[src/rtl/cpu_state_dump.sv]
// ============================================================================
// Module   : cpu_state_dump
// Brief    : Streams a framed snapshot of registers, data memory and pipeline
//            counters over valid/ready. STATE_DUMP_CHECKSUM_EN appends an XOR word.
// Revision : 1.0 - initial release
// ============================================================================
`default_nettype none

module cpu_state_dump #(
    parameter int NUM_REGS      = 32,
    parameter int NUM_MEM_WORDS = 8,
    parameter int CNT_W         = 32
) (
    input  logic             clk_i,
    input  logic             rst_i,
    input  logic             start_i,
    input  logic             stall_i,
    input  logic             flush_i,
    input  logic             dump_req_i,
    output logic             busy_o,
    output logic [4:0]       reg_addr_o,
    input  logic [31:0]      reg_data_i,
    output logic [31:0]      mem_addr_o,
    input  logic [31:0]      mem_data_i,
    output logic             out_valid_o,
    input  logic             out_ready_i,
    output logic [31:0]      out_data_o,
    output logic [1:0]       out_tag_o,
    output logic             out_last_o,
    output logic [CNT_W-1:0] stall_cnt_o,
    output logic [CNT_W-1:0] flush_cnt_o
);

    localparam int c_MAX_IDX = (NUM_REGS > NUM_MEM_WORDS) ? NUM_REGS : NUM_MEM_WORDS;
    localparam int c_IDX_W   = $clog2(c_MAX_IDX) + 1;
`ifdef STATE_DUMP_CHECKSUM_EN
    localparam int c_CNT_WORDS = 3;
`else
    localparam int c_CNT_WORDS = 2;
`endif
    localparam logic [c_IDX_W-1:0] c_REG_LAST = c_IDX_W'(NUM_REGS - 1);
    localparam logic [c_IDX_W-1:0] c_MEM_LAST = c_IDX_W'(NUM_MEM_WORDS - 1);
    localparam logic [c_IDX_W-1:0] c_CNT_DONE = c_IDX_W'(c_CNT_WORDS);
    localparam logic [1:0] c_TAG_HDR = 2'd0;
    localparam logic [1:0] c_TAG_REG = 2'd1;
    localparam logic [1:0] c_TAG_MEM = 2'd2;
    localparam logic [1:0] c_TAG_CNT = 2'd3;

    typedef enum logic [2:0] {
        S_IDLE = 3'd0,
        S_HDR  = 3'd1,
        S_REG  = 3'd2,
        S_MEM  = 3'd3,
        S_CNT  = 3'd4
    } state_t;

    state_t               r_state, w_state_nxt;
    logic [c_IDX_W-1:0]   r_idx, w_idx_nxt;
    logic [CNT_W-1:0]     r_cyc, r_stall, r_flush;
    logic [CNT_W-1:0]     r_snap_cyc, r_snap_stall, r_snap_flush;
    logic                 r_valid, r_last;
    logic [31:0]          r_data;
    logic [1:0]           r_tag;
`ifdef STATE_DUMP_CHECKSUM_EN
    logic [31:0]          r_csum;
`endif

    logic                 w_can_load, w_hs;
    logic                 w_load, w_snap, w_drop, w_last;
    logic [31:0]          w_word;
    logic [1:0]           w_tag;

    assign w_can_load = ~r_valid | out_ready_i;
    assign w_hs       = r_valid & out_ready_i;

    always_comb begin
        w_state_nxt = r_state;
        w_idx_nxt   = r_idx;
        w_load      = 1'b0;
        w_snap      = 1'b0;
        w_drop      = 1'b0;
        w_last      = 1'b0;
        w_word      = '0;
        w_tag       = c_TAG_HDR;
        case (r_state)
            S_IDLE: begin
                if (dump_req_i) begin
                    w_snap      = 1'b1;
                    w_idx_nxt   = '0;
                    w_state_nxt = S_HDR;
                end
            end
            S_HDR: begin
                if (w_can_load) begin
                    w_load      = 1'b1;
                    w_word      = 32'(r_snap_cyc);
                    w_tag       = c_TAG_HDR;
                    w_idx_nxt   = '0;
                    w_state_nxt = S_REG;
                end
            end
            S_REG: begin
                if (w_can_load) begin
                    w_load = 1'b1;
                    w_word = reg_data_i;
                    w_tag  = c_TAG_REG;
                    if (r_idx == c_REG_LAST) begin
                        w_idx_nxt   = '0;
                        w_state_nxt = S_MEM;
                    end else begin
                        w_idx_nxt = r_idx + c_IDX_W'(1);
                    end
                end
            end
            S_MEM: begin
                if (w_can_load) begin
                    w_load = 1'b1;
                    w_word = mem_data_i;
                    w_tag  = c_TAG_MEM;
                    if (r_idx == c_MEM_LAST) begin
                        w_idx_nxt   = '0;
                        w_state_nxt = S_CNT;
                    end else begin
                        w_idx_nxt = r_idx + c_IDX_W'(1);
                    end
                end
            end
            S_CNT: begin
                // Index past the last counter word means the final word is waiting for its handshake
                if (r_idx == c_CNT_DONE) begin
                    if (w_hs) begin
                        w_drop      = 1'b1;
                        w_idx_nxt   = '0;
                        w_state_nxt = S_IDLE;
                    end
                end else if (w_can_load) begin
                    w_load    = 1'b1;
                    w_tag     = c_TAG_CNT;
                    w_idx_nxt = r_idx + c_IDX_W'(1);
`ifdef STATE_DUMP_CHECKSUM_EN
                    if (r_idx == '0) begin
                        w_word = 32'(r_snap_stall);
                    end else if (r_idx == c_IDX_W'(1)) begin
                        w_word = 32'(r_snap_flush);
                    end else begin
                        w_word = r_csum;
                        w_last = 1'b1;
                    end
`else
                    if (r_idx == '0) begin
                        w_word = 32'(r_snap_stall);
                    end else begin
                        w_word = 32'(r_snap_flush);
                        w_last = 1'b1;
                    end
`endif
                end
            end
            default: begin
                w_idx_nxt   = '0;
                w_state_nxt = S_IDLE;
            end
        endcase
    end

    always_ff @(posedge clk_i) begin
        if (rst_i) begin
            r_state <= S_IDLE;
            r_idx   <= '0;
        end else begin
            r_state <= w_state_nxt;
            r_idx   <= w_idx_nxt;
        end
    end

    always_ff @(posedge clk_i) begin
        if (rst_i) begin
            r_cyc        <= '0;
            r_stall      <= '0;
            r_flush      <= '0;
            r_snap_cyc   <= '0;
            r_snap_stall <= '0;
            r_snap_flush <= '0;
            r_valid      <= 1'b0;
            r_data       <= '0;
            r_tag        <= '0;
            r_last       <= 1'b0;
`ifdef STATE_DUMP_CHECKSUM_EN
            r_csum       <= '0;
`endif
        end else begin
            if (start_i) begin
                if (r_cyc != '1)                r_cyc   <= r_cyc + CNT_W'(1);
                if (stall_i && (r_stall != '1)) r_stall <= r_stall + CNT_W'(1);
                if (flush_i && (r_flush != '1)) r_flush <= r_flush + CNT_W'(1);
            end
            if (w_snap) begin
                r_snap_cyc   <= r_cyc;
                r_snap_stall <= r_stall;
                r_snap_flush <= r_flush;
`ifdef STATE_DUMP_CHECKSUM_EN
                r_csum       <= '0;
`endif
            end
            if (w_load) begin
                r_valid <= 1'b1;
                r_data  <= w_word;
                r_tag   <= w_tag;
                r_last  <= w_last;
`ifdef STATE_DUMP_CHECKSUM_EN
                r_csum  <= r_csum ^ w_word;
`endif
            end else if (w_drop) begin
                r_valid <= 1'b0;
                r_last  <= 1'b0;
            end
        end
    end

    assign busy_o      = (r_state != S_IDLE);
    assign reg_addr_o  = (r_state == S_REG) ? 5'(r_idx) : 5'd0;
    assign mem_addr_o  = (r_state == S_MEM) ? 32'({r_idx, 2'b00}) : 32'd0;
    assign out_valid_o = r_valid;
    assign out_data_o  = r_data;
    assign out_tag_o   = r_tag;
    assign out_last_o  = r_last;
    assign stall_cnt_o = r_stall;
    assign flush_cnt_o = r_flush;

endmodule

`default_nettype wire

[config.mk]
export PLATFORM = ihp-sg13g2
export DESIGN_NAME = cpu_state_dump
export DESIGN_NICKNAME = d
export VERILOG_FILES = /design/src/rtl/cpu_state_dump.sv
export SDC_FILE = /design/constraint.sdc
export NUM_CORES = 1
export LEC_CHECK = 0
export BUFFER_PORTS_ARGS = -buffer_cell sg13g2_buf_2
export CORE_ASPECT_RATIO = 0.5
export CORE_MARGIN = 20
export CORE_UTILIZATION = 60
export DETAILED_ROUTE_END_ITERATION = 10
export PLACE_DENSITY_LB_ADDON = 0.3
export SYNTH_ARGS = -nofsm -noshare
export SYNTH_HDL_FRONTEND = slang
export SYNTH_SLANG_ARGS = --single-unit
[constraint.sdc]
create_clock -name clk_i -period 4.1 [get_ports clk_i]
set_clock_uncertainty 0.1 [all_clocks]
set_input_delay 1.23 -clock clk_i [delete_from_list [all_inputs] [get_ports clk_i]]
set_output_delay 1.23 -clock clk_i [all_outputs]
set_load 0.01 [all_outputs]
Word level (Yosys, flattened, before mapping)
Cells that the tools add are included.

Input port bits: 71. Register bits after elaboration: 237.

Add/sub/neg operators: 4. Eq/ne operators: 20. Reduce and logical (&&, ||, !) cells: 12. Bitwise operators: 3. Multiplexer cells: 48.

Operators with widths (number): $mux W32 (6); $pmux W32 S4 (1); $add A32 B1 Y32 const B (3); $ne A32 B32 Y1 const B (3); $mux W6 (9); $pmux W6 S5 (1); $mux W3 (8); $ne A2 B2 Y1 const B (8); $mux W1 (15); $pmux W3 S5 (1); $mux W8 (1); $reduce_and A8 Y1 (1); $add A6 B1 Y6 const B (1); $eq A3 B2 Y1 const B (2); $eq A6 B2 Y1 const B (1); $eq A6 B3 Y1 const B (1); $eq A6 B5 Y1 const B (1); $logic_not A6 Y1 (1); $mux W2 (3); $ne A3 B3 Y1 const B (2); $pmux W2 S3 (1); $reduce_and A2 Y1 (3); $reduce_and A6 Y1 (1); $mux W5 (1); 11 further kinds (12).

Longest topological paths before layout
Gate-level depths: netlist (run 1).

Depth in word-level cells: 6. Depth in mapped cells: 10. Mapped depth without buffers: 5.

Least setup slack after synthesis (run 1)
OpenSTA, ideal clock, no wires.

Path type: input to register. From: input start_i. To: register r_stall[26] (netlist: stall_cnt_o[26]). Path slack: 1.678 ns. Arrival time: 2.204 ns. Setup time: 0.118 ns. Cell stages on the path: 7. Required time: 3.882 ns. Path buffers: 2. Path through: buf_4 > nand3_1 > or3_1 > buf_8 > nor4_2 > nand4_1 > mux2_1.

Word-level cells in the longest chain between the ends: 1.

Ends and longest elaborated chain: from (decl) (RTL line 16) `input logic start_i,`; $reduce_and A2 Y1 (no line); to (signal assigned) (RTL line 194) `if (stall_i && (r_stall != '1)) r_stall <= r_stall + CNT_W'(1);`; to (decl) (RTL line 59) `logic [CNT_W-1:0] r_cyc, r_stall, r_flush;`.

No other way between the ends. A chain may end at the register's enable or synchronous reset.

Final worst setup path (run 1)
From: input start_i. To: register r_cyc[27].

Word-level cells in the longest chain between the ends: 1.

Ends and longest elaborated chain: $reduce_and A2 Y1 (no line); to (signal assigned) (RTL line 193) `if (r_cyc != '1) r_cyc <= r_cyc + CNT_W'(1);`; to (decl) (RTL line 59).

No other way between the ends.

==> results of run 1 <==
## how the worst max path moves through the flow
stage	from	end	cells after the start
floorplan	start_i	stall_cnt_o[26]$_SDFFE_PP0P_	7
global placement	start_i	r_cyc[27]$_SDFFE_PP0P_	7
detailed placement	start_i	r_cyc[27]$_SDFFE_PP0P_	7
CTS	start_i	r_cyc[27]$_SDFFE_PP0P_	7
global route	start_i	r_cyc[27]$_SDFFE_PP0P_	7
finish	start_i	r_cyc[27]$_SDFFE_PP0P_	7
## registers in the layout, summed over array words and instances (netlist names)
signal        flops
r_snap_stall     32
out_tag_o         2
out_valid_o       1
stall_cnt_o      32
out_last_o        1
r_cyc            32
r_state           3
r_idx             6
out_data_o       32
flush_cnt_o      32
r_snap_cyc       32
r_snap_flush     32
## cell families (layout without fill, tap and decap cells)
group,after synthesis,count (layout),share of synthesized area
and+or+nand+nor,621,621,0.2350
AOI/OAI and AO/OA,304,304,0.1324
DFF,237,237,0.4898
buffers and inverters,234,405,0.08321
muxes,69,69,0.05282
xor gates and xnor gates,10,10,0.006124
other,2,263,0.0006124
## cells in the final DEF (no fill, tap or decap), types with 2 or more instances in the layout
cell      instances
o21ai_1          68
nand3b_1          4
tielo            26
inv_1            63
nor2_1           82
a21oi_1         163
nor2b_1          35
mux2_1           69
buf_16           41
dfrbpq_1        237
nand4_1          32
and4_2            2
or4_1             4
nor4_1           15
nand2b_1          7
buf_1           118
a21o_1            7
and4_1           19
nand2_1         228
nor3_2            6
a221oi_1         65
nor4_2            4
or3_1            28
buf_2           182
and3_1           12
nand3_1          32
xnor2_1          10
or2_1             5
tiehi           237
nor3_1           40
and2_1           61
## power groups by stage
stage | clock network (mW) | registers [mW] | logic, mW
finish | 2.19 | 3.36 | 1.05
global route | 2.27 | 3.36 | 1.15
CTS | 2.19 | 3.35 | 1.02
detailed placement | 0 | 3.38 | 1.02
global placement | 0 | 3.38 | 0.974
floorplan | 0 | 3.37 | 0.727
## critical path: cells and delay by family
kind                   cells  cell delay [ps]
and+or+nand+nor            3              780
buffers and inverters      3              490
muxes                      1              200
## layout make-up
cell class                      count  area [um2]  area share
Multi-Input combinational cell   1004       10110      0.3564
Inverter                           63       342.9     0.01209
Timing Repair Buffer              300        2508     0.08842
Sequential cell                   237       11610      0.4094
Tie cell                          263        1909     0.06731
Clock buffer                       42        1883     0.06641
## routing by layer
layer   up-vias  wire, um  GRT usage
Metal1     5861         -          -
Metal2     5365     28180     0.2982
Metal3      453     21390     0.1714
Metal4       11      2510   0.003824
Metal5        -        34          0
## stage by stage
step / power [mW] / instance area [um2] / hold slack (ps)
after floorplan: 4.096 / 25600 / 177.4
after global placement: 4.350 / 26480 / 184.6
after detailed placement: 4.394 / 26480 / 190.1
after CTS: 6.572 / 28360 / 197.1
after global routing: 6.784 / 28360 / 206.3
final: 6.588 / 28360 / 199.2
==> metrics, run 1 <==
Initial DRC Count 841; largest net degree at the start of global routing 9; WHS Endpoint r_snap_stall[20]$_SDFFE_PP0P_; IO Port Bufs 182; Tapcells 0; total gr overflow 0; Total GRT Usage 0.1150; Clock power frac 0.332; layout cell share with drive strength beyond 1 0.1262; Int Power 5.131 mW; Sw Share 0.2211; HP Start r_snap_stall[20]$_SDFFE_PP0P_; DRC Markers 0; CP peak stage delay 320 ps; Slew Limit Headroom 0.8006; Max-Cap Viols 0; die area 57970 um2; Setup WS pre-CTS 1206 ps; Vias/cell 6.124; slowest CP cell and4_1; commonest cells in the netlist dfrbpq_1, nand2_1, a21oi_1, buf_1, nor2_1; core area 38210 um2; Final HPWL DP 41.78 mm; routed wire length 52.11 mm; Die H 180.5 um; r2r endpoint out_data_o[11]$_SDFFE_PP0P_; clock buffer depth 3; post-CTS setup buffers 0; CTS root buffer buf_16; Filler Cell Count 1654; Max Clk Rate 374.8 MHz; crit end category flip-flop; PwrDens 232.3 nW/um2; hold path depth 2; vias 11.69k; register area share after synthesis 0.4898; synth top area cells dfrbpq_1, nand2_1, a21oi_1; final core occ 0.7422; TritonCTS buffer count 39; worst reg-to-reg setup slack 2030 ps; CTS tree built; post-synth cell types 39; Max Slew Vio Count 0; fin nets 1979; clock sink count 237; H-tree depth 3; worst min path class reg -> reg; Primary FF master, synth dfrbpq_1; final non-filler cell total 1909; Antenna Nets Post-Route 0; Yosys top cell area share 0.4898; Fin. Hold Viols 0; CP arrival 2700 ps; final weighted congestion in routability-driven placement 0.5019; RSZ-0062 raised after global routing false; top-count cell post-synth dfrbpq_1; first-pass GRT wire length 80.48 mm; kind of critical path in -> reg; CP Max Fanout 8; minimum clock period 2668 ps; Synthesis Warnings 1; initial antenna violation count 0; # resized after CTS 0; max-fanout violation count 0; LEAKAGE 781.7 nW; Max rail drop VDD 11.27 mV; Chip Width 321.1 um; # IOs 209; startpoint types primary input; crit path cell chain buf_2 > buf_1 > and4_1 > nand3_1 > buf_1 > nor4_1 > mux2_1; sequential share of power 0.510; drt wl/cell 27.30 um; placed cell count 1867; ANT cells 0; fin worst setup slack 1432 ps; Crit path required time 4130 ps; total negative setup slack 0 ps; hold buffers post-CTS 0; # rows 36; Final period util 0.6507; Post-Syn Instances 1477; synthesis-to-layout area growth 19.64%; Worst Max-Slew Pin Slew 500.1 ps; status finished, final reports clean; average size of a mapped cell 16.05 um2; Worst R2R Start r_idx[3]$_SDFFE_PP0P_; #FFs+latches synth 237; Syn Std Cell Area 23700 um2; Comb power frac 0.159; Final Setup Violations 0; CTS clk-pin slew, worst paths 20 ps; most frequent CP cell buf_1; later-pin clock latency in the skew report 250 ps; leading area contributor after synthesis dfrbpq_1; Initial Utilization 0.6203; R2R depth 7; vias in the first global route 11.51k; DR pass1 iterations 5; switching pwr 1.456 mW
No activity file was read; power rests on OpenSTA's default activity.
==> run 2: changes to the inputs <==
--- a/config.mk
+++ b/config.mk
@@ -8,7 +8,7 @@
 export BUFFER_PORTS_ARGS = -buffer_cell sg13g2_buf_2
 export CORE_ASPECT_RATIO = 0.5
 export CORE_MARGIN = 20
-export CORE_UTILIZATION = 60
+export CORE_UTILIZATION = 58
 export DETAILED_ROUTE_END_ITERATION = 10
 export PLACE_DENSITY_LB_ADDON = 0.3
 export SYNTH_ARGS = -nofsm -noshare
==> constraint.sdc (replaced) <==
create_clock -name clk_i -period 2.7 [get_ports clk_i]
set_clock_uncertainty 0.1 [all_clocks]
set_input_delay 0.81 -clock clk_i [delete_from_list [all_inputs] [get_ports clk_i]]
set_output_delay 0.81 -clock clk_i [all_outputs]
set_load 0.01 [all_outputs]
==> run 2 against run 1 <==
Count of clock-buffer cells in the layout stayed put. Sequential cell count stayed put. Largest power group unchanged. Highest routed layer unchanged. Critical path depth is 3 lower. Via count is 0.23% lower. Die area is 2.8% higher. Sequential share of layout area is 0.13 points lower.
==> metrics, run 2 (synthesized netlist as in run 1, its figures left out) <==
status finished, final reports clean (unchanged); Max rail drop VDD 15.17 mV (was 11.27 mV); # resized after CTS 0 (unchanged); DR pass1 iterations 5 (unchanged); crit path cell chain nor2b_2 > and2_1 > and2_1 > buf_2 (was buf_2 > buf_1 > and4_1 > nand3_1 > buf_1 > nor4_1 > mux2_1); max-fanout violation count 0 (unchanged); TritonCTS buffer count 39 (unchanged); Slew Limit Headroom 0.7885 (was 0.8006); # IOs 209 (unchanged); crit-path leading delay family simple AND/OR/NAND/NOR gates (unchanged); DRC Markers 0 (unchanged); Final period util 0.7680; Total GRT Usage 0.1150 (about the same); Antenna Nets Post-Route 0 (unchanged); Initial DRC Count 920 (was 841); CP Max Fanout 8 (unchanged); vias 11.66k (was 11.69k); Tapcells 0 (unchanged); CP peak stage delay 270 ps (was 320 ps); largest net degree at the start of global routing 9 (unchanged); hold buffers post-CTS 0 (unchanged); total gr overflow 0 (unchanged); post-CTS setup buffers 0 (unchanged); final weighted congestion in routability-driven placement 0.5274 (was 0.5019); Vias/cell 6.078 (was 6.124); RSZ-0062 raised after global routing false (unchanged); die area 59620 um2 (was 57970 um2); total negative setup slack 0 ps (unchanged); kind of critical path reg -> out (was in -> reg); Worst Max-Slew Pin Slew 530.3 ps (was 500.1 ps); ANT cells 0 (unchanged); PwrDens 352.9 nW/um2 (was 232.3 nW/um2); CTS root buffer buf_16 (unchanged); crit end category output pin (was flip-flop); routed wire length 53.85 mm (was 52.11 mm); Die H 182.9 um (was 180.5 um); clock sink count 237 (unchanged); Fin. Hold Viols 0 (unchanged); most frequent CP cell and2_1 (was buf_1); commonest cells after routing, fill and taps aside dfrbpq_1, tiehi, nand2_1 (unchanged); vias in the first global route 11.39k (was 11.51k); worst min path class reg -> reg (unchanged); DP Area 26560 um2 (was 26480 um2); clock buffer depth 3 (unchanged); first-pass GRT wire length 82.14 mm (was 80.48 mm); H-tree depth 3 (unchanged); worst hold slack 197.3 ps (was 199.2 ps); CTS tree built (unchanged); R2R depth 6 (was 7); slowest CP cell dfrbpq_1 (was and4_1); Filler Cell Count 1809 (was 1654); core area 39940 um2 (was 38210 um2); Initial Utilization 0.5934 (was 0.6203); layout cell share with drive strength beyond 1 0.1282 (was 0.1262); CTS clk-pin slew, worst paths 30 ps (was 20 ps); drt wl/cell 28.06 um (was 27.30 um); placed cell count 1877 (was 1867); Chip Width 325.9 um (was 321.1 um); Setup WS pre-CTS 414.2 ps (was 1206 ps); IO Port Bufs 182 (unchanged); CP arrival 1160 ps (was 2700 ps); post-route cell area 28450 um2 (was 28360 um2); startpoint types flip-flop (was primary input); initial antenna violation count 0 (unchanged); Max Clk Rate 482.2 MHz; Buf+Inv Stages, Crit Path 1 (was 3); fin worst setup slack 626.3 ps (was 1432 ps); Max-Cap Viols 0 (unchanged); worst reg-to-reg setup slack 710 ps (was 2030 ps); Crit path required time 1790 ps (was 4130 ps); fin nets 1989 (was 1979); later-pin clock latency in the skew report 250 ps (about the same); Worst R2R Start r_idx[4]$_SDFFE_PP0P_ (was r_idx[3]$_SDFFE_PP0P_); Max Slew Vio Count 0 (unchanged); Final Setup Violations 0 (unchanged); final non-filler cell total 1919 (was 1909); LEAKAGE 885.4 nW (was 781.7 nW); minimum clock period 2074 ps; synthesis-to-layout area growth 20.01% (was 19.64%); r2r endpoint out_data_o[20]$_SDFFE_PP0P_ (was out_data_o[11]$_SDFFE_PP0P_); Critical Path Sink reg_addr_o[0] (was r_cyc[27]$_SDFFE_PP0P_); Final HPWL DP 42.17 mm (was 41.78 mm); # rows 37 (was 36); WP depth 4 (was 7); start point of the critical path r_state[1]$_SDFFE_PP0P_ (was start_i)
[run 2: changes by cell type in the layout (fill, tap and decap cells not counted)]
cell / change
buf_4: +1
buf_2: +4
buf_1: +5
[run 2: cell type report]
| type | count | area (um2) | share of cell area |
|---|---|---|---|
| flip-flops and latches | 237 | 11610 | 0.4081 |
| clock buffers | 42 | 1883 | 0.06621 |
| inverters | 63 | 342.9 | 0.01206 |
| tie cells | 263 | 1909 | 0.06710 |
| multi-input cells | 1004 | 10110 | 0.3553 |
| repair buffers | 310 | 2595 | 0.09121 |
[run 2: worst reg2reg max path, stage by stage, from the launching register on]
cell,delay (ps)
dfrbpq_1,240
nor3_2,180
nand3_1,500
buf_1,310
mux2_1,230
o21ai_1,100
a221oi_1,180
[run 2: stage by stage]
stage,total power [mW],util
floorplan,6.220,-
global placement,6.654,0.6650
detailed placement,6.701,0.6650
CTS,10.01,0.7122
global route,10.32,0.7122
finish,10.04,0.7122
[run 2: worst min-delay path by stage]
| stage | from | end | slack, ps | cells past startpoint |
|---|---|---|---|---|
| after floorplan | r_snap_cyc[0]$_SDFFE_PP0P_ | r_snap_cyc[0]$_SDFFE_PP0P_ | 180 | 2 |
| after global placement | r_snap_stall[11]$_SDFFE_PP0P_ | r_snap_stall[11]$_SDFFE_PP0P_ | 180 | 2 |
| after detailed placement | r_snap_stall[7]$_SDFFE_PP0P_ | r_snap_stall[7]$_SDFFE_PP0P_ | 190 | 2 |
| after CTS | r_snap_stall[7]$_SDFFE_PP0P_ | r_snap_stall[7]$_SDFFE_PP0P_ | 200 | 2 |
| after global routing | r_snap_flush[27]$_SDFFE_PP0P_ | r_snap_flush[27]$_SDFFE_PP0P_ | 210 | 2 |
| final | r_snap_stall[7]$_SDFFE_PP0P_ | r_snap_stall[7]$_SDFFE_PP0P_ | 200 | 2 |
[run 2: power breakdown]
group	internal (mW)	switching (mW)
Clock	2.24	1.08
Combinational	0.562	1.06
Sequential	5.01	0.0879
Total	7.81	2.23
[run 2: metal layers]
metal | part of all wire | wire length, um | track usage
Metal5 | 0.0011 | 59 | 0
Metal4 | 0.041 | 2220 | 0.002176
Metal3 | 0.40 | 21770 | 0.1672
Metal2 | 0.55 | 29800 | 0.3073
==> run 3: changes to the inputs <==
==> constraint.sdc (replaced) <==
create_clock -name clk_i -period 2.06 [get_ports clk_i]
set_clock_uncertainty 0.1 [all_clocks]
set_input_delay 0.618 -clock clk_i [delete_from_list [all_inputs] [get_ports clk_i]]
set_output_delay 0.618 -clock clk_i [all_outputs]
set_load 0.01 [all_outputs]
==> run 3 against run 2 <==
Power grew 32%. Global-route usage is 0.079 points higher. Sequential cell count is the same. Non-clock buffer count increased by 30. Combinational power rose by 38%. Largest power group unchanged. Highest routed layer unchanged.
==> metrics, run 3 (synthesized netlist as in run 1, its figures left out) <==
status finished, final reports clean (unchanged); Chip Width 325.9 um (unchanged); DRC Markers 0 (unchanged); Reg area 11610 um2 (unchanged); R2R depth 7 (was 6); PwrDens 460.8 nW/um2 (was 352.9 nW/um2); DR pass1 iterations 6 (was 5); Setup WS pre-CTS 61.73 ps (was 414.2 ps); Fin. Hold Viols 0 (unchanged); Metal4 Wirelength 2.845 mm (was 2.220 mm); final core occ 0.7203 (was 0.7122); core area 39940 um2 (unchanged); minimum clock period 1890 ps; Antenna Nets Post-Route 0 (unchanged); Max Slew Vio Count 0 (unchanged); fin nets 2019 (was 1989); top routing layer used Metal5 (unchanged); layout cell share with drive strength beyond 1 0.1385 (was 0.1282); later-pin clock latency in the skew report 260 ps (was 250 ps); commonest cells after routing, fill and taps aside dfrbpq_1, tiehi, nand2_1 (unchanged); post-route cell area 28770 um2 (was 28450 um2); Slew Limit Headroom 0.8094 (was 0.7885); ANT cells 0 (unchanged); WHS Endpoint r_snap_stall[26]$_SDFFE_PP0P_ (was r_snap_stall[7]$_SDFFE_PP0P_); startpoint types flip-flop (unchanged); final weighted congestion in routability-driven placement 0.5155 (was 0.5274); Max Clk Rate 529.1 MHz; multi-input gate area in the final layout 10110 um2 (unchanged); # IOs 209 (unchanged); Worst Max-Slew Pin Slew 478.0 ps (was 530.3 ps); CTS tree built (unchanged); Power Total 13.26 mW (was 10.04 mW); Initial DRC Count 848 (was 920); placed cell count 1907 (was 1877); hold path depth 2 (unchanged); post-CTS setup buffers 0 (unchanged); sequential share of power 0.504 (was 0.508); Metal2 wire length 29.41 mm (was 29.80 mm); vias 11.89k (was 11.66k); Vias/cell 6.100 (was 6.078); die area 59620 um2 (unchanged); r2r endpoint flush_cnt_o[10]$_SDFFE_PP0P_ (was out_data_o[20]$_SDFFE_PP0P_); CTS clk-pin slew, worst paths 20 ps (was 30 ps); synthesis-to-layout area growth 21.38% (was 20.01%); clock buffer depth 3 (unchanged); Crit path required time 1340 ps (was 1790 ps); fin worst setup slack 170.1 ps (was 626.3 ps); drt wl/cell 27.59 um (was 28.06 um); Max rail drop VDD 13.56 mV (was 15.17 mV); initial antenna violation count 0 (unchanged); HP Start r_snap_stall[26]$_SDFFE_PP0P_ (was r_snap_stall[7]$_SDFFE_PP0P_); TritonCTS buffer count 39 (unchanged); max-fanout violation count 0 (unchanged); Sw Share 0.2214 (was 0.2224); Max-Cap Viols 0 (unchanged); total gr overflow 0 (unchanged); Clock power frac 0.328 (was 0.331); vias in the first global route 11.65k (was 11.39k); Die H 182.9 um (unchanged); Int Power 10.32 mW (was 7.806 mW); Final period util 0.9174; largest net degree at the start of global routing 9 (unchanged); # resized after CTS 0 (unchanged); RSZ-0062 raised after global routing false (unchanged); Comb power frac 0.169 (was 0.162); clock sink count 237 (unchanged); LEAKAGE 867.5 nW (was 885.4 nW); routed wire length 53.76 mm (was 53.85 mm); CTS root buffer buf_16 (unchanged); H-tree depth 3 (unchanged); Tapcells 0 (unchanged); IO Port Bufs 182 (unchanged); switching pwr 2.936 mW (was 2.233 mW); hold buffers post-CTS 0 (unchanged); CP arrival 1170 ps (was 1160 ps); crit end category output pin (unchanged); Final HPWL DP 42.76 mm (was 42.17 mm); total negative setup slack 0 ps (unchanged); kind of critical path reg -> out (unchanged); first-pass GRT wire length 82.67 mm (was 82.14 mm); worst reg-to-reg setup slack 260 ps (was 710 ps); Metal3 wire length 21.40 mm (was 21.77 mm); Final Setup Violations 0 (unchanged); Initial Utilization 0.5934 (unchanged); Worst R2R Start flush_cnt_o[10]$_SDFFE_PP0P_ (was r_idx[4]$_SDFFE_PP0P_); DP Area 26890 um2 (was 26560 um2); Filler Cell Count 1809 (unchanged); final non-filler cell total 1949 (was 1919); Total GRT Usage 0.1158 (was 0.1150); # rows 37 (unchanged); CP Max Fanout 8 (unchanged); worst hold slack 195.3 ps (was 197.3 ps); worst min path class reg -> reg (unchanged)
-- run 3: worst max-delay path: stages (launching register included) --
cell	delay, ps
dfrbpq_1	280
nor2b_2	200
and2_1	220
and2_1	130
buf_2	90
-- run 3: area by class of cell --
type	count	share of cell area
Inverter	63	0.01192
Timing Repair Buffer	340	0.1015
Multi-Input combinational cell	1004	0.3513
Tie cell	263	0.06634
Clock buffer	42	0.06546
Sequential cell	237	0.4035
-- run 3: worst max path at each step --
stage                       startpoint                      endpoint  slack, ps  cells after the start
2_1_floorplan                  start_i  stall_cnt_o[26]$_SDFFE_PP0P_        250                      7
3_3_place_gp                   start_i  stall_cnt_o[26]$_SDFFE_PP0P_        100                      6
3_5_place_dp                   start_i  stall_cnt_o[30]$_SDFFE_PP0P_         60                      7
4_1_cts        r_state[1]$_SDFFE_PP0P_                 reg_addr_o[0]        160                      4
5_1_grt        r_state[1]$_SDFFE_PP0P_                 reg_addr_o[4]         60                      4
6_report       r_state[1]$_SDFFE_PP0P_                 reg_addr_o[0]        170                      4
-- run 3: power by group through the flow --
stage,clock [mW],sequential (mW),combinational (mW)
after floorplan,0,6.71,1.45
after global placement,0,6.71,2.10
after detailed placement,0,6.72,2.17
after CTS,4.37,6.67,2.19
after global routing,4.52,6.69,2.43
final,4.34,6.68,2.24
-- run 3: per-layer routing --
metal	vias up	GRT usage
Metal5	-	0
Metal4	10	0.003917
Metal3	463	0.1687
Metal2	5453	0.3073
Metal1	5963	-
